Note: the PDK is modified. The flow below ran on IHP SG13G2 with a modified .lib file, in which the cells' delays, pin capacitances and power were randomly rescaled. The results are therefore not those of the original IHP SG13G2. The other PDK files (.lef, .gds, wire RC) are unchanged.

--- src/rtl/snake_controller.sv ---
// snake_controller: sequences snake moves, collision checks, growth and scoring on each movement tick.
module snake_controller #(
    parameter int FIELD_W  = 18,
    parameter int FIELD_H  = 6,
    parameter int MAX_LEN  = 10,
    parameter int INIT_LEN = 3
) (
    input  logic        clk,
    input  logic        reset,
    input  logic        start,
    input  logic        tick,
    input  logic [3:0]  dir_btn,
    input  logic [5:0]  apple_x,
    input  logic [4:0]  apple_y,
    output logic [10:0] snake0,
    output logic [10:0] snake1,
    output logic [10:0] snake2,
    output logic [10:0] snake3,
    output logic [10:0] snake4,
    output logic [10:0] snake5,
    output logic [10:0] snake6,
    output logic [10:0] snake7,
    output logic [10:0] snake8,
    output logic [10:0] snake9,
    output logic [3:0]  length,
    output logic [7:0]  score,
    output logic        apple_eaten,
    output logic        game_over
);
    typedef enum logic [2:0] {IDLE, RUN, CHECK, SHIFT, DEAD} state_t;
    typedef enum logic [1:0] {UP, DOWN, LEFT, RIGHT} dir_t;
    localparam logic [5:0] FW = 6'(FIELD_W);
    localparam logic [4:0] FH = 5'(FIELD_H);
    localparam logic [3:0] ML = 4'(MAX_LEN);
    state_t state_q, state_d;
    dir_t dir, pend_dir, btn_dir, ref_dir;
    logic [10:0] seg [MAX_LEN];
    logic [10:0] init_seg [MAX_LEN];
    logic [10:0] nh;
    logic [5:0] nx;
    logic [4:0] ny;
    logic eat, eat_q, wall, hit, restart, active;
    always_comb begin
        for (int i = 0; i < MAX_LEN; i++)
            init_seg[i] = i < INIT_LEN ? {5'd3, 6'(INIT_LEN + 1 - i)} : 11'h7FF;
    end
    assign btn_dir = dir_btn[3] ? UP : dir_btn[2] ? DOWN : dir_btn[1] ? LEFT : RIGHT;
    // a press coincident with a tick is checked against the direction that tick commits
    assign ref_dir = (state_q == RUN && tick) ? pend_dir : dir;
    assign active  = state_q == RUN || state_q == CHECK || state_q == SHIFT;
    assign restart = start && (state_q == IDLE || state_q == DEAD);
    assign nx = pend_dir == LEFT ? seg[0][5:0] - 6'd1 : pend_dir == RIGHT ? seg[0][5:0] + 6'd1 : seg[0][5:0];
    assign ny = pend_dir == UP ? seg[0][10:6] - 5'd1 : pend_dir == DOWN ? seg[0][10:6] + 5'd1 : seg[0][10:6];
    assign wall = nh[5:0] >= FW || nh[10:6] >= FH;
    assign eat  = nh == {apple_y, apple_x};
    // the tail only counts as an obstacle when it will not vacate (growing move)
    always_comb begin
        hit = 1'b0;
        for (int i = 0; i < MAX_LEN; i++)
            if (seg[i] == nh && (i + 1 < int'(length) || (eat && i < int'(length))))
                hit = 1'b1;
    end
    always_comb begin
        state_d = state_q;
        case (state_q)
            IDLE:    state_d = start ? RUN : IDLE;
            RUN:     state_d = tick ? CHECK : RUN;
            CHECK:   state_d = (wall || hit) ? DEAD : SHIFT;
            SHIFT:   state_d = RUN;
            DEAD:    state_d = start ? RUN : DEAD;
            default: state_d = IDLE;
        endcase
    end
    always_ff @(posedge clk or negedge reset) begin
        if (!reset) state_q <= IDLE;
        else        state_q <= state_d;
    end
    always_ff @(posedge clk or negedge reset) begin
        if (!reset) begin
            seg         <= init_seg;
            dir         <= RIGHT;
            pend_dir    <= RIGHT;
            length      <= 4'(INIT_LEN);
            score       <= 8'd0;
            apple_eaten <= 1'b0;
            game_over   <= 1'b0;
            nh          <= 11'h7FF;
            eat_q       <= 1'b0;
        end else begin
            apple_eaten <= 1'b0;
            if (restart) begin
                seg       <= init_seg;
                dir       <= RIGHT;
                pend_dir  <= RIGHT;
                length    <= 4'(INIT_LEN);
                score     <= 8'd0;
                game_over <= 1'b0;
            end else begin
                if (active && |dir_btn && btn_dir != dir_t'(ref_dir ^ 2'b01))
                    pend_dir <= btn_dir;
                if (state_q == RUN && tick) begin
                    dir <= pend_dir;
                    nh  <= {ny, nx};
                end
                if (state_q == CHECK) begin
                    eat_q     <= eat;
                    game_over <= wall || hit;
                end
                if (state_q == SHIFT) begin
                    seg[0] <= nh;
                    for (int i = 1; i < MAX_LEN; i++)
                        seg[i] <= seg[i-1];
                    if (eat_q) begin
                        apple_eaten <= 1'b1;
                        score       <= score + {7'd0, score != 8'hFF};
                        length      <= length + {3'd0, length < ML};
                    end else if (length < ML) begin
                        seg[length] <= 11'h7FF;
                    end
                end
            end
        end
    end
    assign snake0 = seg[0];
    assign snake1 = seg[1];
    assign snake2 = seg[2];
    assign snake3 = seg[3];
    assign snake4 = seg[4];
    assign snake5 = seg[5];
    assign snake6 = seg[6];
    assign snake7 = seg[7];
    assign snake8 = seg[8];
    assign snake9 = seg[9];
endmodule

--- config.mk ---
export PLATFORM = ihp-sg13g2
export DESIGN_NAME = snake_controller
export DESIGN_NICKNAME = d
export VERILOG_FILES = /design/src/rtl/snake_controller.sv
export SDC_FILE = /design/constraint.sdc
export NUM_CORES = 1
export LEC_CHECK = 0
export ABC_AREA = 1
export BUFFER_PORTS_ARGS = -buffer_cell sg13g2_buf_4
export CAP_MARGIN = 5
export CORE_ASPECT_RATIO = 0.9
export CORE_UTILIZATION = 62
export DETAILED_ROUTE_END_ITERATION = 10
export GPL_TIMING_DRIVEN = 0
export LIB_FILES = /design/modified/sg13g2_stdcell_typ_1p20V_25C.lib
export PLACE_DENSITY = 0.91
export RECOVER_POWER = 25
export SKIP_LAST_GASP = 1
export SYNTH_ARGS = -nofsm -noshare
export SYNTH_HDL_FRONTEND = slang
export SYNTH_SLANG_ARGS = --single-unit
--- constraint.sdc ---
create_clock -name clk -period 1.9 [get_ports clk]
set_input_delay 0.095 -clock clk [delete_from_list [all_inputs] [get_ports clk]]
set_output_delay 0.095 -clock clk [all_outputs]
set_load 0.02 [all_outputs]
--- ihp-sg13g2_excerpts/config.mk ---
# From ihp-sg13g2/config.mk (excerpt)
# The design's config.mk overrides what is set with ?=.
export DONT_USE_CELLS += \
sg13g2_lgcp_1 \
sg13g2_sighold \
sg13g2_slgcp_1 \
sg13g2_dfrbp_2
export IO_PLACER_V ?= Metal2
export IO_PLACER_H ?= Metal3
export MIN_ROUTING_LAYER    ?= Metal2
export MAX_ROUTING_LAYER    ?= Metal5
--- ihp-sg13g2_excerpts/tech.lef ---
# From ihp-sg13g2/lef/sg13g2_tech.lef (excerpt)
LAYER Metal2
  TYPE ROUTING ;
  DIRECTION VERTICAL ;
  PITCH 0.48 ;
  WIDTH 0.20 ;
END Metal2
LAYER Metal3
  TYPE ROUTING ;
  DIRECTION HORIZONTAL ;
  PITCH 0.42 ;
  WIDTH 0.20 ;
END Metal3
LAYER Metal4
  TYPE ROUTING ;
  DIRECTION VERTICAL ;
  PITCH 0.48 ;
  WIDTH 0.20 ;
END Metal4
LAYER Metal5
  TYPE ROUTING ;
  DIRECTION HORIZONTAL ;
  PITCH 0.42 ;
  WIDTH 0.20 ;
END Metal5
# From ihp-sg13g2/lef/sg13g2_stdcell.lef (excerpt)
SITE CoreSite
  CLASS CORE ;
  SIZE 0.48 BY 3.78 ;
END CoreSite
--- ihp-sg13g2_excerpts/setRC.tcl ---
# From ihp-sg13g2/setRC.tcl (excerpt)
# Resistance in kohm and capacitance in pF, per um of wire. Final timing uses extracted values instead.
set_layer_rc -layer Metal2 -resistance 2.53519E-03 -capacitance 1.69121E-04
set_layer_rc -layer Metal3 -resistance 1.54329E-03 -capacitance 1.82832E-04
set_layer_rc -layer Metal4 -resistance 6.31424E-04 -capacitance 1.66454E-04
set_layer_rc -layer Metal5 -resistance 6.84051E-04 -capacitance 8.57431E-05
set_wire_rc -signal -resistance 2.07259E-03 -capacitance 1.73072E-04
set_wire_rc -clock -resistance 2.48603E-03 -capacitance 1.44812E-04
--- ihp-sg13g2_excerpts/modified/cells.lib ---
/* Modified .lib (not the original IHP SG13G2 values) */
/* Excerpt of the modified library that the flow read. Cells: for some kinds of gate, the type with
   the most instances after synthesis (run 1). Some cells of the worst setup path after synthesis
   (run 1) are included. Some of that path's arcs have their delay table, with only the index points
   near the path's slews and loads. Further tables are examples, with their first few index points
   only. Other cells, attributes and tables are omitted. */
/* /design/modified/sg13g2_stdcell_typ_1p20V_25C.lib (modified) */
library (sg13g2_stdcell_typ_1p20V_25C) {
  delay_model : table_lookup;
  capacitive_load_unit (1,pf);
  leakage_power_unit : "1pW";
  time_unit : "1ns";
  voltage_unit : "1V";
  nom_voltage : 1.2;
  power_lut_template (POWER_7x7ds1) {
    variable_1 : input_transition_time;
    variable_2 : total_output_net_capacitance;
  }
  lu_table_template (TIMING_DELAY_7x7ds1) {
    variable_1 : input_net_transition;
    variable_2 : total_output_net_capacitance;
  }
  power_lut_template (passive_POWER_7x1ds1) {
    variable_1 : input_transition_time;
  }
  cell (sg13g2_a21oi_1) {
    area : 9.072;
    cell_leakage_power : 263.297;
    pin (Y) {
      direction : "output";
      function : "!((A1*A2)+B1)";
      max_capacitance : 0.3;
      timing () {
        related_pin : "A1";
        timing_sense : negative_unate;
        timing_type : combinational;
        cell_rise (TIMING_DELAY_7x7ds1) {
          index_1 ("0.0186, 0.0966, 0.174");
          index_2 ("0.001, 0.0234");
          values ( \
            "0.0614524, 0.234101", \
            "0.0951686, 0.276622", \
            "0.113625, 0.312372" \
          );
        }
      }
    }
    pin (A1) {
      direction : "input";
      capacitance : 0.00346601;
    }
    pin (A2) {
      direction : "input";
      capacitance : 0.00350691;
    }
    pin (B1) {
      direction : "input";
      capacitance : 0.00331003;
    }
  }
  cell (sg13g2_and2_1) {
    area : 9.072;
    cell_leakage_power : 203.663;
    pin (X) {
      direction : "output";
      function : "(A*B)";
      max_capacitance : 0.3;
      timing () {
        related_pin : "A";
        timing_sense : positive_unate;
        timing_type : combinational;
        cell_rise (TIMING_DELAY_7x7ds1) {
          index_1 ("0.0186, 0.0966");
          index_2 ("0.001, 0.0234");
          values ( \
            "0.0596677, 0.121574", \
            "0.0886385, 0.151421" \
          );
        }
      }
    }
    pin (A) {
      direction : "input";
      capacitance : 0.00312735;
    }
    pin (B) {
      direction : "input";
      capacitance : 0.00311943;
    }
  }
  cell (sg13g2_buf_1) {
    area : 7.2576;
    cell_leakage_power : 163.269;
    pin (X) {
      direction : "output";
      function : "A";
      max_capacitance : 0.3;
    }
    pin (A) {
      direction : "input";
      capacitance : 0.00210495;
    }
  }
  cell (sg13g2_buf_2) {
    area : 9.072;
    pin (X) {
      direction : "output";
      function : "A";
      max_capacitance : 0.6;
      timing () {
        related_pin : "A";
        timing_sense : positive_unate;
        timing_type : combinational;
        cell_rise (TIMING_DELAY_7x7ds1) {
          index_1 ("0.0186, 0.0966, 0.174");
          index_2 ("0.001, 0.0468, 0.078");
          values ( \
            "0.0538256, 0.121154, 0.163168", \
            "0.0897681, 0.158134, 0.200102", \
            "0.113024, 0.182812, 0.224844" \
          );
        }
      }
    }
    pin (A) {
      direction : "input";
      capacitance : 0.00243591;
    }
  }
  cell (sg13g2_dfrbpq_1) {
    area : 48.9888;
    cell_leakage_power : 786.195;
    pin (Q) {
      direction : "output";
      function : "IQ";
      max_capacitance : 0.3;
      timing () {
        related_pin : "CLK";
        timing_sense : non_unate;
        timing_type : rising_edge;
        cell_rise (TIMING_DELAY_7x7ds1) {
          index_1 ("0.0186, 0.0966, 0.174");
          index_2 ("0.001, 0.0234");
          values ( \
            "0.156312, 0.221556", \
            "0.193883, 0.259702", \
            "0.219552, 0.28525" \
          );
        }
      }
    }
    pin (CLK) {
      direction : "input";
      capacitance : 0.00335131;
      internal_power () {
        rise_power (passive_POWER_7x1ds1) {
          index_1 ("0.0186, 0.0966");
          values ( \
            "0.0148027, 0.0142851" \
          );
        }
      }
    }
    pin (D) {
      direction : "input";
      capacitance : 0.00171774;
    }
    pin (RESET_B) {
      direction : "input";
      capacitance : 0.00615486;
    }
    ff (IQ,IQN) {
      clear : "RESET_B'";
      clocked_on : "CLK";
      next_state : "D";
    }
  }
  cell (sg13g2_inv_1) {
    area : 5.4432;
    cell_leakage_power : 98.915;
    pin (Y) {
      direction : "output";
      function : "!(A)";
      max_capacitance : 0.3;
    }
    pin (A) {
      direction : "input";
      capacitance : 0.00387106;
    }
  }
  cell (sg13g2_inv_2) {
    area : 7.2576;
    pin (Y) {
      direction : "output";
      function : "!(A)";
      max_capacitance : 0.6;
      timing () {
        related_pin : "A";
        timing_sense : negative_unate;
        timing_type : combinational;
        cell_fall (TIMING_DELAY_7x7ds1) {
          index_1 ("0.0186, 0.0966");
          index_2 ("0.001, 0.0468, 0.078");
          values ( \
            "0.0197252, 0.0817003, 0.121018", \
            "0.0390086, 0.133664, 0.176746" \
          );
        }
      }
    }
    pin (A) {
      direction : "input";
      capacitance : 0.00766109;
    }
  }
  cell (sg13g2_nand2_1) {
    area : 7.2576;
    cell_leakage_power : 147.055;
    pin (Y) {
      direction : "output";
      function : "!(A*B)";
      max_capacitance : 0.3;
      timing () {
        related_pin : "A";
        timing_sense : negative_unate;
        timing_type : combinational;
        cell_rise (TIMING_DELAY_7x7ds1) {
          index_1 ("0.0966, 0.174");
          index_2 ("0.001, 0.0234");
          values ( \
            "0.0437056, 0.129513", \
            "0.0541793, 0.163308" \
          );
        }
      }
    }
    pin (A) {
      direction : "input";
      capacitance : 0.00383829;
    }
    pin (B) {
      direction : "input";
      capacitance : 0.0039609;
    }
  }
  cell (sg13g2_nor2_1) {
    area : 7.2576;
    cell_leakage_power : 90.3866;
    pin (Y) {
      direction : "output";
      function : "!(A+B)";
      max_capacitance : 0.3;
    }
    pin (A) {
      direction : "input";
      capacitance : 0.00328393;
    }
    pin (B) {
      direction : "input";
      capacitance : 0.00315258;
    }
  }
  cell (sg13g2_nor3_1) {
    area : 9.072;
    pin (Y) {
      direction : "output";
      function : "!(A+B+C)";
      max_capacitance : 0.3;
      timing () {
        related_pin : "B";
        timing_sense : negative_unate;
        timing_type : combinational;
        cell_rise (TIMING_DELAY_7x7ds1) {
          index_1 ("0.0186, 0.0966");
          index_2 ("0.001, 0.0234");
          values ( \
            "0.0613428, 0.232342", \
            "0.0829753, 0.257049" \
          );
        }
      }
    }
    pin (A) {
      direction : "input";
      capacitance : 0.00325186;
    }
    pin (B) {
      direction : "input";
      capacitance : 0.00326404;
    }
    pin (C) {
      direction : "input";
      capacitance : 0.00313066;
    }
  }
  cell (sg13g2_o21ai_1) {
    area : 9.072;
    cell_leakage_power : 272.276;
    pin (Y) {
      direction : "output";
      function : "!((A1+A2)*B1)";
      max_capacitance : 0.3;
      timing () {
        related_pin : "A1";
        timing_sense : negative_unate;
        timing_type : combinational;
        cell_rise (TIMING_DELAY_7x7ds1) {
          index_1 ("0.0186, 0.0966, 0.174");
          index_2 ("0.001, 0.0234, 0.039");
          values ( \
            "0.0608258, 0.203501, 0.301195", \
            "0.086767, 0.232989, 0.330942", \
            "0.103634, 0.258226, 0.356537" \
          );
        }
      }
      internal_power () {
        related_pin : "B1";
        rise_power (POWER_7x7ds1) {
          index_1 ("0.0186, 0.0966, 0.174");
          index_2 ("0.001, 0.0234");
          values ( \
            "0.00182971, 0.00238457", \
            "0.00166401, 0.00212956", \
            "0.00182421, 0.00197327" \
          );
        }
      }
    }
    pin (A1) {
      direction : "input";
      capacitance : 0.0032704;
    }
    pin (A2) {
      direction : "input";
      capacitance : 0.00324038;
    }
    pin (B1) {
      direction : "input";
      capacitance : 0.00311334;
    }
  }
  cell (sg13g2_or3_1) {
    area : 12.7008;
    cell_leakage_power : 201.173;
    pin (X) {
      direction : "output";
      function : "(A+B+C)";
      max_capacitance : 0.3;
      timing () {
        related_pin : "A";
        timing_sense : positive_unate;
        timing_type : combinational;
        cell_rise (TIMING_DELAY_7x7ds1) {
          index_1 ("0.0186, 0.0966");
          index_2 ("0.001, 0.0234");
          values ( \
            "0.0800499, 0.163924", \
            "0.130748, 0.215111" \
          );
        }
      }
    }
    pin (A) {
      direction : "input";
      capacitance : 0.00274988;
    }
    pin (B) {
      direction : "input";
      capacitance : 0.00267929;
    }
    pin (C) {
      direction : "input";
      capacitance : 0.00254726;
    }
  }
  cell (sg13g2_xnor2_1) {
    area : 14.5152;
    cell_leakage_power : 208.401;
    pin (Y) {
      direction : "output";
      function : "!(A^B)";
      max_capacitance : 0.3;
      timing () {
        related_pin : "A";
        timing_sense : non_unate;
        timing_type : combinational;
        cell_rise (TIMING_DELAY_7x7ds1) {
          index_1 ("0.0186, 0.0966");
          index_2 ("0.001, 0.0234, 0.039");
          values ( \
            "0.0522203, 0.178958, 0.265293", \
            "0.0786603, 0.20984, 0.296524" \
          );
        }
      }
      internal_power () {
        related_pin : "B";
        rise_power (POWER_7x7ds1) {
          index_1 ("0.0186, 0.0966, 0.174");
          index_2 ("0.001, 0.0234, 0.039");
          values ( \
            "0.0108979, 0.0108526, 0.0106053", \
            "0.0104359, 0.0106519, 0.0105994", \
            "0.0104436, 0.010671, 0.0105957" \
          );
        }
      }
    }
    pin (A) {
      direction : "input";
      capacitance : 0.00494718;
    }
    pin (B) {
      direction : "input";
      capacitance : 0.00447771;
    }
  }
}
# results with the modified .lib
# [Word level (Yosys, flattened, before mapping)]
# Cells that the tools add are included.
[word_totals] regBits=143 input_bits=19 out_inout_bits=124 elab_cells=158
[op_classes] n_addsub=6 n_lt_le_gt_ge=16 eq_ne=20 mux=43 bitwise=4 reduce_logical=50
[op_table] cell="two-way mux 110 bit" count=4
[op_table] cell="== test 11 bit" count=11
[op_table] cell="bitwise OR 110 bit" count=1
[op_table] cell="demux 11 bit (select 4 bit)" count=1
[op_table] cell="logical AND 1 bit" count=25
[op_table] cell="two-way mux 8 bit" count=3
[op_table] cell="two-way mux 1 bit" count=17
[op_table] cell="< comparator 3 x 4 -> 1 bit (first input constant)" count=4
[op_table] cell="logical OR 1 bit" count=15
[op_table] cell="case mux 3 bit (5 select lines)" count=1
[op_table] cell="two-way mux 2 bit" count=7
[op_table] cell="< comparator 4 bit (first input constant)" count=3
[op_table] cell="two-way mux 4 bit" count=3
[op_table] cell="two-way mux 6 bit" count=2
[op_table] cell="two-way mux 11 bit" count=1
[op_table] cell="two-way mux 5 bit" count=2
[op_table] cell="adder 8 x 1 -> 8 bit" count=1
[op_table] cell="< comparator 1 x 4 -> 1 bit (first input constant)" count=2
[op_table] cell="< comparator 2 x 4 -> 1 bit (first input constant)" count=2
[op_table] cell="inequality test 8 bit (second input constant)" count=1
[op_table] cell="nonzero test 2 bit" count=4
[op_table] cell="adder 6 x 1 -> 6 bit (second input constant)" count=1
[op_table] cell="== test 3 x 2 -> 1 bit (second input constant)" count=2
[op_table] cell="greater-or-equal comparator 6 x 5 -> 1 bit (second input constant)" count=1
[op_table] cell="20 further kinds" count=25

# [Longest topological paths before layout]
# Gate-level depths: netlist (run 1).
[logic_depth] word_depth=17 ltp_mapped=15 ltp_nobuf=14

# [Worst setup path after synthesis (run 1)]
# Ideal clock, no wire load.
[synth_timing] kind="reg2reg" startpoint="register length[3]" endpoint="register state_q[1]" setup_time_ns=0.121 arrival_time_ns=1.086 required_ns=1.779 path_slack_ns=0.693 stages_incl_launch_ff=12 path_buffers=1 period_less_slack_ns=1.207 cell_sequence="dfrbpq_1 -> buf_2 -> inv_2 -> nor2_1 -> nand2b_1 -> nor2_1 -> nor2b_1 -> nor2_1 -> nand2_1 -> nor3_1 -> nand3_1 -> nand2_1"
[synth_via] elab_chain_cells=17 elab_cells_between_ends=54 cone_classes="order compare (11); mux (12); reduce/logical (31)"
[synth_rtl] element="start: declaration" line_no="25" source="output logic [3:0] length,"
[synth_rtl] element="start signal: assignment" line_no="83" source="length <= 4'(INIT_LEN);"
[synth_rtl] element="start signal: assignment" line_no="95" source="length <= 4'(INIT_LEN);"
[synth_rtl] element="start signal: assignment" line_no="116" source="length <= length + {3'd0, length < ML};"
[synth_rtl] element="< comparator 1 x 4 -> 1 bit" line_no="60" source="if (seg[i] == nh && (i + 1 < int'(length) || (eat && i < int'(length))))"
[synth_rtl] element="logical AND 1 bit" line_no="60"
[synth_rtl] element="logical OR 1 bit" line_no="60"
[synth_rtl] element="logical AND 1 bit" line_no="60"
[synth_rtl] element="two-way mux 1 bit (9 in a row)" line_no="60"
[synth_rtl] element="two-way mux 1 bit (*)" line_no="60"
[synth_rtl] element="logical OR 1 bit (*)" line_no="68" source="CHECK: state_d = (wall || hit) ? DEAD : SHIFT;"
[synth_rtl] element="two-way mux 3 bit (*)" line_no="68"
[synth_rtl] element="case mux 3 bit (5 select lines) (*)" line_no="65" source="case (state_q)"
[synth_rtl] element="net state_d[1]" line_no="35" source="state_t state_q, state_d;"
[synth_rtl] element="end signal: assignment" line_no="76" source="else state_q <= state_d;"
[synth_rtl] element="end: declaration" line_no="35"
# Mark *: on every way through the listed nets, which the timed path passes. The rest lies on a longest branch.
# A chain may end at the register's enable or synchronous reset.

# [Worst setup path after layout (run 1)]
[layout_timing] startpoint="register nh[7]" endpoint="register game_over"
[layout_via] elab_chain_cells=17 elab_cells_between_ends=56 cone_classes="order compare (1); eq/ne (11); mux (12); reduce/logical (32)"
[layout_rtl] element="start: declaration" line_no="39" source="logic [10:0] nh;"
[layout_rtl] element="start signal: assignment" line_no="103" source="nh <= {ny, nx};"
[layout_rtl] element="== test 11 bit" line_no="55" source="assign eat = nh == {apple_y, apple_x};"
[layout_rtl] element="logical AND 1 bit" line_no="60"
[layout_rtl] element="logical OR 1 bit" line_no="60"
[layout_rtl] element="logical AND 1 bit" line_no="60"
[layout_rtl] element="two-way mux 1 bit (10 in a row)" line_no="60"
[layout_rtl] element="logical OR 1 bit (*)" line_no="107" source="game_over <= wall || hit;"
[layout_rtl] element="two-way mux 1 bit (*)" line_no="105" source="if (state_q == CHECK) begin"
[layout_rtl] element="two-way mux 1 bit (*)" line_no="91" source="if (restart) begin"
[layout_rtl] element="end signal: assignment" line_no="107"
[layout_rtl] element="end: declaration" line_no="28" source="output logic game_over"
# Every way passes the cells marked *; elsewhere a longest branch is shown, timed or not. The select of a mux whose other input is x is not followed.

# [Use of the excerpt's cells after synthesis (run 1)]
[synth_cells_by_type] cell_type="o21ai_1" count=172 total_area_um2=1560.4
[synth_cells_by_type] cell_type="nor2_1" count=146 total_area_um2=1059.6
[synth_cells_by_type] cell_type="inv_1" count=146 total_area_um2=794.7
[synth_cells_by_type] cell_type="dfrbpq_1" count=143 total_area_um2=7005.4
[synth_cells_by_type] cell_type="nand2_1" count=134 total_area_um2=972.5
[synth_cells_by_type] cell_type="xnor2_1" count=74 total_area_um2=1074.1
[synth_cells_by_type] cell_type="buf_1" count=47 total_area_um2=341.1
[synth_cells_by_type] cell_type="nor3_1" count=24 total_area_um2=217.7
[synth_cells_by_type] cell_type="a21oi_1" count=23 total_area_um2=208.7
[synth_cells_by_type] cell_type="buf_2" count=23 total_area_um2=208.7
[synth_cells_by_type] cell_type="inv_2" count=6 total_area_um2=43.5
[synth_cells_by_type] cell_type="and2_1" count=2 total_area_um2=18.1
[synth_cells_by_type] cell_type="or3_1" count=1 total_area_um2=12.7
[synth_cells_by_type] cell_type="types not in the excerpt (14)" count=164 total_area_um2=1676.4
[synth_cells_by_type] cell_type="total" count=1105 total_area_um2=15193.7

# [Slew, load and delay along the worst setup path after synthesis (run 1)]
# Ideal clock, no wire load.
[synth_launch] kind="reg2reg" launch_clk_at_ns=0.0000
[synth_path_arcs] cell_type="dfrbpq_1" arc="CLK to Q" edge_in_out="rise to rise" input_transition_ns=0.0000 fanout=2 output_load_pF=0.0225 arc_delay_ns=0.2098 out_arrival_ns=0.2098
[synth_path_arcs] cell_type="buf_2" arc="A to X" edge_in_out="rise to rise" input_transition_ns=0.0996 fanout=8 output_load_pF=0.0305 arc_delay_ns=0.1348 out_arrival_ns=0.3446
[synth_path_arcs] cell_type="inv_2" arc="A to Y" edge_in_out="rise to fall" input_transition_ns=0.0711 fanout=7 output_load_pF=0.0242 arc_delay_ns=0.0752 out_arrival_ns=0.4198
[synth_path_arcs] cell_type="nor2_1" arc="B to Y" edge_in_out="fall to rise" input_transition_ns=0.0581 fanout=4 output_load_pF=0.0161 arc_delay_ns=0.1208 out_arrival_ns=0.5406
[synth_path_arcs] cell_type="nand2b_1" arc="B to Y" edge_in_out="rise to fall" input_transition_ns=0.1307 fanout=3 output_load_pF=0.0096 arc_delay_ns=0.1111 out_arrival_ns=0.6517
[synth_path_arcs] cell_type="nor2_1" arc="A to Y" edge_in_out="fall to rise" input_transition_ns=0.0791 fanout=1 output_load_pF=0.0032 arc_delay_ns=0.0636 out_arrival_ns=0.7153
[synth_path_arcs] cell_type="nor2b_1" arc="A to Y" edge_in_out="rise to fall" input_transition_ns=0.0445 fanout=1 output_load_pF=0.0033 arc_delay_ns=0.0302 out_arrival_ns=0.7455
[synth_path_arcs] cell_type="nor2_1" arc="A to Y" edge_in_out="fall to rise" input_transition_ns=0.0214 fanout=1 output_load_pF=0.0039 arc_delay_ns=0.0514 out_arrival_ns=0.7969
[synth_path_arcs] cell_type="nand2_1" arc="A to Y" edge_in_out="rise to fall" input_transition_ns=0.0438 fanout=1 output_load_pF=0.0033 arc_delay_ns=0.0477 out_arrival_ns=0.8446
[synth_path_arcs] cell_type="nor3_1" arc="B to Y" edge_in_out="fall to rise" input_transition_ns=0.0360 fanout=1 output_load_pF=0.0039 arc_delay_ns=0.0882 out_arrival_ns=0.9328
[synth_path_arcs] cell_type="nand3_1" arc="A to Y" edge_in_out="rise to fall" input_transition_ns=0.0782 fanout=2 output_load_pF=0.0076 arc_delay_ns=0.1059 out_arrival_ns=1.0387
[synth_path_arcs] cell_type="nand2_1" arc="A to Y" edge_in_out="fall to rise" input_transition_ns=0.0996 fanout=1 output_load_pF=0.0017 arc_delay_ns=0.0468 out_arrival_ns=1.0856
[synth_path_end] arrival_time_ns=1.0856 required_ns=1.7785 path_slack_ns=0.6930

# results with the modified .lib
==> impl_metrics.ini, run 1 <==
[grt]
grt_remaining_overflow = 0
track_usage = 0.1647
antenna_found_initial = 0
grt_pass1_vias = 8740
grt_pass1_wl_um = 67710
grt_max_degree = 17

[die]
dieArea_mm2 = 0.03670
rows = 38
die_w_um = 200.0
n_tap_cell = 0
pin_count = 143
die_h_um = 183.5
start_util = 0.6425
core-area_mm2 = 0.02365

[pwr]
peakVddDrop_uv = 19690
pwr-share-comb = 0.285
clkPwrFrac = 0.335
power_leakage_nw = 617.5
p_switching_w = 0.004256
powerDensity_mw_per_mm2 = 876.4
swShare = 0.2487
pwr-share-seq = 0.379
p_int_w = 0.01285

[route]
drtIter0Drc = 1033
wire_per_inst_um = 32.76
viasPerCell = 6.734
drc = 0
dr_total_vias = 9334
dr.pass1.iters = 5
routed_wl_um = 45410
drtAntennaViolNets = 0

[sta]
slew_headroom = 0.8594
min_period_over_period = 0.9583
tightest_slew_ps = 352.6
final.setup.tns_ps = 0
hold_violations = 0
setup_viol = 0
drv_fanout = 1
clock.fmax_mhz = 549.2
slew_viol_final = 0
rsz0062_at_grt = false
timing.final.crit_period_ps = 1821
clock_skew_ps = 12.01
hold_ws_ps = 35.89

[clock_network]
cts-htree-levels = 5
cts_root_buf = buf_8
clkSinkCount = 143
cts_buffers = 49
clk_latency_ps = 350
cts_buffer_depth = 3
cts_tree = done
cts.clk_slew.worst_paths_ps = 30

[synth]
synth_fp_nets = 1124
ys_ff_latch = 143
yosysWarnings = 1
synth_top_area_cell = dfrbpq_1
synthCells = 1105
synth_cell_type_count = 27
avgSynthCellArea_um2 = 13.75
seq_area_frac_synth = 0.4611
synth_top_area_frac = 0.4611
synth_area_mm2 = 0.01519
synth.area.top_cells = dfrbpq_1 (46%), o21ai_1 (10%), xnor2_1 (7.1%), nor2_1 (7.0%), nand2_1 (6.4%)

[cells_and_area]
fillers = 832
n_antenna_cell = 0
num-nets-final = 1392
final_util = 0.8255
synthToLayoutAreaGrowth_pct = 28.49
drive_above_1_share = 0.1775

[hold_path]
hp-class = in -> reg

[setup_path]
worstPathRequired_ps = 2110
cp_max_fo = 8
end_kind = flip-flop
arrival_ps = 2030
worst-setup-path-type = reg -> reg
rrSetupSlack_ps = 80
critPathLaunchType = flip-flop

[run_status]
violations = fanout limit
status = finished, violations left

[placement]
gp_congestion = 0.5528
dpl.hpwl_um = 32590
portBuffers = 142

[flow_run]
maxCapViolations = 0
repair_timing:
item / CTS / global route
pin swaps: 1 / 0
gates cloned: 0 / 0
setup endpoints to repair: 1 / 12
hold endpoints to repair: 2 / 0
resized for setup: 0 / 4
hold buffers: 1 / 0
setup buffers: 2 / 0
final timing paths:
kind	end	cells after the start	from
min in group asynchronous	snake7[5]	2	reset
worst max register to register	game_over	12	nh[7]
max in group asynchronous	snake2[4]	5	reset
worst min-delay path	state_q[0]	4	tick
worst min register to register	snake6[3]	2	snake5[3]
worst max-delay path	game_over	12	nh[7]
per-stage QoR:
stage	setup WS, ps	cells	total power (W)	area [um2]
2_1_floorplan	693.0	1105	0.009396	15190
3_3_place_gp	332.0	1247	0.01074	17250
3_5_place_dp	24.99	1319	0.01113	17780
4_1_cts	67.26	1386	0.01693	19530
5_1_grt	5.845	1386	0.01752	19520
6_report	79.23	1386	0.01711	19520
cell type report:
class	count	area (um2)	area share
clock buffers	64	1722	0.08820
repair buffers	217	2607	0.1336
plain buffers	71	564.3	0.02890
flip-flops and latches	143	7005	0.3588
multi-input cells	739	6786	0.3476
inverters	152	838.3	0.04294
routing by layer:
metal,GRT usage,wire (um)
Metal2,0.4003,20140
Metal3,0.2460,19000
Metal4,0.03046,5988
Metal5,0,285
logic make-up after synthesis:
group / synth area share
buffers and inverters: 0.09231
AO/OA/AOI/OAI: 0.1198
flip-flops: 0.4611
AND/OR/NAND/NOR: 0.2390
XOR/XNOR: 0.08789
Yosys cell counts, drive strengths merged:
library cell,n
a22oi,2
nand3b,1
buf,71
nand2b,7
a221oi,2
nor2,148
xnor2,74
nand3,90
nor3,29
or3,1
nand2,135
and2,2
and3,1
inv,152
nand4,7
a21oi,23
nor4,5
o21ai,172
xor2,18
dfrbpq,143
nor2b,22
state kept, by name (all words and copies together) (netlist names):
register and cells:
nh 11, snake0 11, snake1 11, snake2 11
snake3 11, snake4 11, snake5 11, snake6 11
snake7 11, snake8 11, snake9 11, score 8
length 4, state_q 3, dir 2, pend_dir 2
apple_eaten 1, eat_q 1, game_over 1
layout by cell type (no fill, tap or decap):
cell type	n
buf_8	33
buf_2	27
and3_1	1
xnor2_1	74
nand2b_1	7
nor3_1	24
a21oi_1	23
nand4_1	7
nor4_1	5
xor2_1	18
dlygate4sd3_1	1
and2_1	2
nand2_2	1
a221oi_1	2
nor2_2	2
nor2_1	146
inv_1	146
buf_16	16
a22oi_1	2
buf_4	156
nor2b_1	22
buf_1	119
nand3_1	90
inv_2	6
nand2_1	134
or3_1	1
o21ai_1	172
nor3_2	5
nand3b_1	1
dfrbpq_1	143
power groups by stage:
stage / registers [W] / logic (W) / clock network, W
final: 0.00649 / 0.00488 / 0.00573
after global routing: 0.00652 / 0.00515 / 0.00585
after global placement: 0.00651 / 0.00423 / 0
after CTS: 0.00649 / 0.00475 / 0.00570
after detailed placement: 0.00653 / 0.00460 / 0
after floorplan: 0.00654 / 0.00286 / 0
worst max-delay path, cell delays in order, from the launching register on:
cell and delay (ps):
dfrbpq_1 170, buf_2 170, buf_2 150, buf_1 300
a21oi_1 210, nand2_1 80, nor2_1 40, nand3_1 60
nor2_1 40, nor2_1 50, nand2_1 90, nor3_1 230
o21ai_1 100
Note: power is estimated with default switching activity, not from simulation.
==> run 2, diff against run 1 <==
--- a/config.mk
+++ b/config.mk
@@ -8,8 +8,10 @@
 export ABC_AREA = 1
 export BUFFER_PORTS_ARGS = -buffer_cell sg13g2_buf_4
 export CAP_MARGIN = 5
+export CELL_PAD_IN_SITES_DETAIL_PLACEMENT = 0
+export CELL_PAD_IN_SITES_GLOBAL_PLACEMENT = 2
 export CORE_ASPECT_RATIO = 0.9
-export CORE_UTILIZATION = 62
+export CORE_UTILIZATION = 39
 export DETAILED_ROUTE_END_ITERATION = 10
 export GPL_TIMING_DRIVEN = 0
 export LIB_FILES = /design/modified/sg13g2_stdcell_typ_1p20V_25C.lib
==> constraint.sdc (replaced) <==
create_clock -name clk -period 1.9 [get_ports clk]
set_input_delay 0.095 -clock clk [delete_from_list [all_inputs] [get_ports clk]]
set_output_delay 0.095 -clock clk [all_outputs]
set_load 0.05 [all_outputs]
# results with the modified .lib
==> impl_metrics.ini, run 2 (synthesis gave the netlist of run 1 again) <==
[run_status]
status = finished, violations left
violations = fanout limit

[clock_network]
clk_latency_ps = 350
cts.clk_slew.worst_paths_ps = 30
cts_tree = done
cts-htree-levels = 5
cts_root_buf = buf_8
cts_buffers = 49
cts_buffer_depth = 3
clkSinkCount = 143

[grt]
grt_pass1_vias = 8396
grt_pass1_wl_um = 66440
track_usage = 0.1123
antenna_found_initial = 0
grt_max_degree = 17
grt_remaining_overflow = 0

[cells_and_area]
final_cell_mix = o21ai_1 (172), inv_1 (146), nor2_1 (146)
final_util = 0.5057
final_cell_area_mm2 = 0.01942
drive_above_1_share = 0.1718
stdcell_count = 1385
synthToLayoutAreaGrowth_pct = 27.82
n_antenna_cell = 0
final_common_cell = o21ai_1
num-nets-final = 1391

[setup_path]
max_stage_delay_ps = 340
critical_path_buf_inv_count = 2
worstPathRequired_ps = 2110
arrival_ps = 1920
end_kind = flip-flop
cp_max_fo = 6
crit_family = simple AND/OR/NAND/NOR gates
critPathLaunchType = flip-flop
path_cells = buf_2 -> inv_1 -> o21ai_1 -> nand4_1 -> nor3_1 -> nor2b_1 -> nor2_1 -> nand2_1 -> nor3_1 -> o21ai_1
cp_slowest_cell = o21ai_1
worst-setup-path-type = reg -> reg

[route]
drtIter0Drc = 444
viasPerCell = 5.942
routed_wl_um = 45330
dr.pass1.iters = 4
wire_per_inst_um = 32.73
drtAntennaViolNets = 0
drc = 0
dr_total_vias = 8229

[pwr]
powerDensity_mw_per_mm2 = 887.0
peakVddDrop_uv = 24520
power_leakage_nw = 1741

[placement]
pre_cts_ws_ps = -19.63
numPlacedInstances = 1319
gp_congestion = 0.5239
placed_area_mm2 = 0.01778
dpl.hpwl_um = 35690
portBuffers = 142

[sta]
drv_fanout = 1
slew_headroom = 0.8405
fin_ws_ps = 189.4
clock.fmax_mhz = 584.6
hold_violations = 0
tightest_slew_ps = 399.9
timing.final.crit_period_ps = 1711
slew_viol_final = 0
clock_skew_ps = 7.392
min_period_over_period = 0.9003
rsz0062_at_grt = false
setup_viol = 0
final.setup.tns_ps = 0

[flow_run]
maxCapViolations = 0

[die]
dieArea_mm2 = 0.05402
n_tap_cell = 0
pin_count = 143
start_util = 0.3956
core-area_mm2 = 0.03841
die_w_um = 243.1
rows = 49
die_h_um = 222.3

[hold_path]
hp-class = in -> reg
-- run 2: changes by cell type in the layout (fill, tap and decap cells not counted), sizes merged --
cell / change
dlygate4sd2: +1
buf: -2
-- run 2: power breakdown --
group	internal [W]	total [W]	switching, W
Clock	0.00453	0.00571	0.00118
Combinational	0.00200	0.00502	0.00301
Sequential	0.00628	0.00650	0.000216
Total	0.0128	0.0172	0.00441
-- run 2: per-layer routing --
metal,GRT usage,vias up,share of wire,routed length (um)
Metal4,0.00008155,0,0.023,1048
Metal5,0,-,0,0
Metal3,0.1923,175,0.48,21810
Metal2,0.2632,3870,0.50,22470
Metal1,-,4184,-,-
-- run 2: layout make-up --
cell class	instances	area (um2)
inverter	152	838.3
fill	2325	18990
multi-input combinational	739	6786
timing repair buffer	217	2511
buffer	70	557.0
clock buffer	64	1722
sequential	143	7007
-- run 2: repair_timing --
item                       4_1_cts  5_1_grt
setup endpoints to repair        3       12
hold endpoints to repair         2        0
hold buffers                     1        0
pin swaps                        1        0
gates resized for setup          1       11
setup buffers                    2        0
-- run 2: worst paths after layout --
kind | slack (ps) | endpoint | startpoint | cells past startpoint
max reg2reg | 190 | game_over | length[2] | 10
min | 20 | state_q[0] | tick | 4
max in group asynchronous | 830 | snake4[2] | reset | 5
min in group asynchronous | 380 | snake0[8] | reset | 3
min reg2reg | 300 | snake6[8] | snake5[8] | 2
max | 190 | game_over | length[2] | 10
-- run 2: tightest hold or removal path, stage by stage --
cell	delay, ps
buf_4	60
inv_1	30
a21oi_1	80
nand2_1	40
-- run 2: metrics by stage --
stage               hold WS (ps)  power (W)
floorplan                  192.0   0.009662
global placement           283.7    0.01124
detailed placement         286.3    0.01155
CTS                        3.180    0.01724
global route               28.32    0.01779
finish                     23.26    0.01723
==> run 3, diff against run 2 <==
--- a/config.mk
+++ b/config.mk
@@ -11,6 +11,7 @@
 export CELL_PAD_IN_SITES_DETAIL_PLACEMENT = 0
 export CELL_PAD_IN_SITES_GLOBAL_PLACEMENT = 2
 export CORE_ASPECT_RATIO = 0.9
+export CORE_MARGIN = 22
 export CORE_UTILIZATION = 39
 export DETAILED_ROUTE_END_ITERATION = 10
 export GPL_TIMING_DRIVEN = 0
# results with the modified .lib
==> impl_metrics.ini, run 3 (synthesis gave the netlist of run 1 again) <==
[cells_and_area]
multiInputGateArea_mm2 = 0.006786
final_cell_mix = o21ai_1 (172), buf_4 (150), inv_1 (146), nor2_1 (146), dfrbpq_1 (143)
final_common_cell = o21ai_1
fillers = 2325
drive_above_1_share = 0.1752
num-nets-final = 1393
seqCellArea_mm2 = 0.007005
n_antenna_cell = 0
final_util = 0.5065
stdcell_count = 1387
final_cell_area_mm2 = 0.01950
synthToLayoutAreaGrowth_pct = 28.34

[pwr]
swShare = 0.2570
power_leakage_nw = 1747
pwr-share-seq = 0.374
power_w = 0.01728
pwr-share-comb = 0.294
peakVddDrop_uv = 22950
p_int_w = 0.01284
powerDensity_mw_per_mm2 = 886.3
clkPwrFrac = 0.331
p_switching_w = 0.004441

[setup_path]
end_kind = flip-flop
critPathLaunchType = flip-flop
worstPathRequired_ps = 2120
cp_max_fo = 8
worst-setup-path-type = reg -> reg
arrival_ps = 2000

[sta]
drv_fanout = 1
final.setup.tns_ps = 0
setup_viol = 0
min_period_over_period = 0.9369
timing.final.crit_period_ps = 1780
slew_viol_final = 0
tightest_slew_ps = 358.5
slew_headroom = 0.8570
clock.fmax_mhz = 561.7
clock_skew_ps = 6.128
rsz0062_at_grt = false
hold_violations = 0

[grt]
grt_pass1_vias = 8429
track_usage = 0.1039
grt_remaining_overflow = 0
grt_pass1_wl_um = 67110
grt_max_degree = 17
antenna_found_initial = 0

[die]
core-area_mm2 = 0.03850
dieArea_mm2 = 0.05829
pin_count = 143
start_util = 0.3947
n_tap_cell = 0
rows = 49
die_h_um = 231.3
die_w_um = 252.1

[run_status]
violations = fanout limit
status = finished, violations left

[route]
dr.pass1.iters = 5
drtAntennaViolNets = 0
metal3_wirelength_um = 22090
dr_total_vias = 8337
metal2_length_um = 22750
drtIter0Drc = 510
drc = 0
dr_wl_metal4_um = 1582
top_layer_used = Metal4
viasPerCell = 6.011
wire_per_inst_um = 33.47
routed_wl_um = 46420

[clock_network]
clkSinkCount = 143
clk_latency_ps = 350
cts_tree = done
cts.clk_slew.worst_paths_ps = 30
cts_buffer_depth = 3
cts-htree-levels = 5
cts_root_buf = buf_8
cts_buffers = 49

[placement]
numPlacedInstances = 1320
portBuffers = 142
gp_congestion = 0.5342
dpl.hpwl_um = 36700
placed_area_mm2 = 0.01778

[flow_run]
maxCapViolations = 0

[hold_path]
hp-class = in -> reg
## run 3: changes by cell type in the layout (fill, tap and decap cells not counted)
cell and delta:
dfrbpq_1 +1, dfrbpq_2 -1, buf_1 -4, buf_4 +10
buf_2 -4
## run 3: path summary, 6_finish.rpt
| path | end | slack (ps) | cells after the start | start |
|---|---|---|---|---|
| min in group asynchronous | score[7] | 460 | 3 | reset |
| min | state_q[0] | 30 | 4 | tick |
| max reg2reg | state_q[1] | 120 | 11 | nh[1] |
| max | state_q[1] | 120 | 11 | nh[1] |
| max in group asynchronous | game_over | 830 | 5 | reset |
| min reg2reg | game_over | 300 | 2 | game_over |
## run 3: layout make-up
class,instances,area share
repair buffers,218,0.1325
plain buffers,71,0.02894
clock buffers,64,0.08830
inverters,152,0.04299
flip-flops and latches,143,0.3593
multi-input cells,739,0.3480
## run 3: timing repair
action	4_1_cts	5_1_grt
gates cloned	0	0
endpoints found under the hold margin	2	0
pin swaps	1	0
endpoints found under the setup margin	10	12
hold buffers	1	0
resized for setup	1	6
setup buffers	2	0
## run 3: critical path, cell delays in order, from the launching register on
cell and delay [ps]:
dfrbpq_1 170, buf_2 160, buf_2 170, buf_1 300
o21ai_1 120, nor4_1 160, nand3_1 180, nor2b_1 120
nor2_1 80, nor3_1 60, nand3_1 80, nand2_1 60
## run 3: through the flow
stage                     setup WS, ps  hold slack, ps
after global placement           220.5           283.9
after global routing             4.672           3.775
final                            119.8           27.82
after detailed placement        -51.19           291.1
after floorplan                  573.9           192.0
after CTS                        16.56           6.710
## run 3: power by group through the flow
stage               clock (W)  combinational (W)  sequential [W]
floorplan                   0            0.00298         0.00668
finish                0.00572            0.00509         0.00647
global placement            0            0.00473         0.00652
global route          0.00588            0.00544         0.00651
CTS                   0.00572            0.00507         0.00648
detailed placement          0            0.00504         0.00652
## run 3: routing by layer
layer	GRT usage	vias up
Metal1	-	4198
Metal2	0.2424	3927
Metal3	0.1781	212
Metal4	0.001939	0
Metal5	0	-
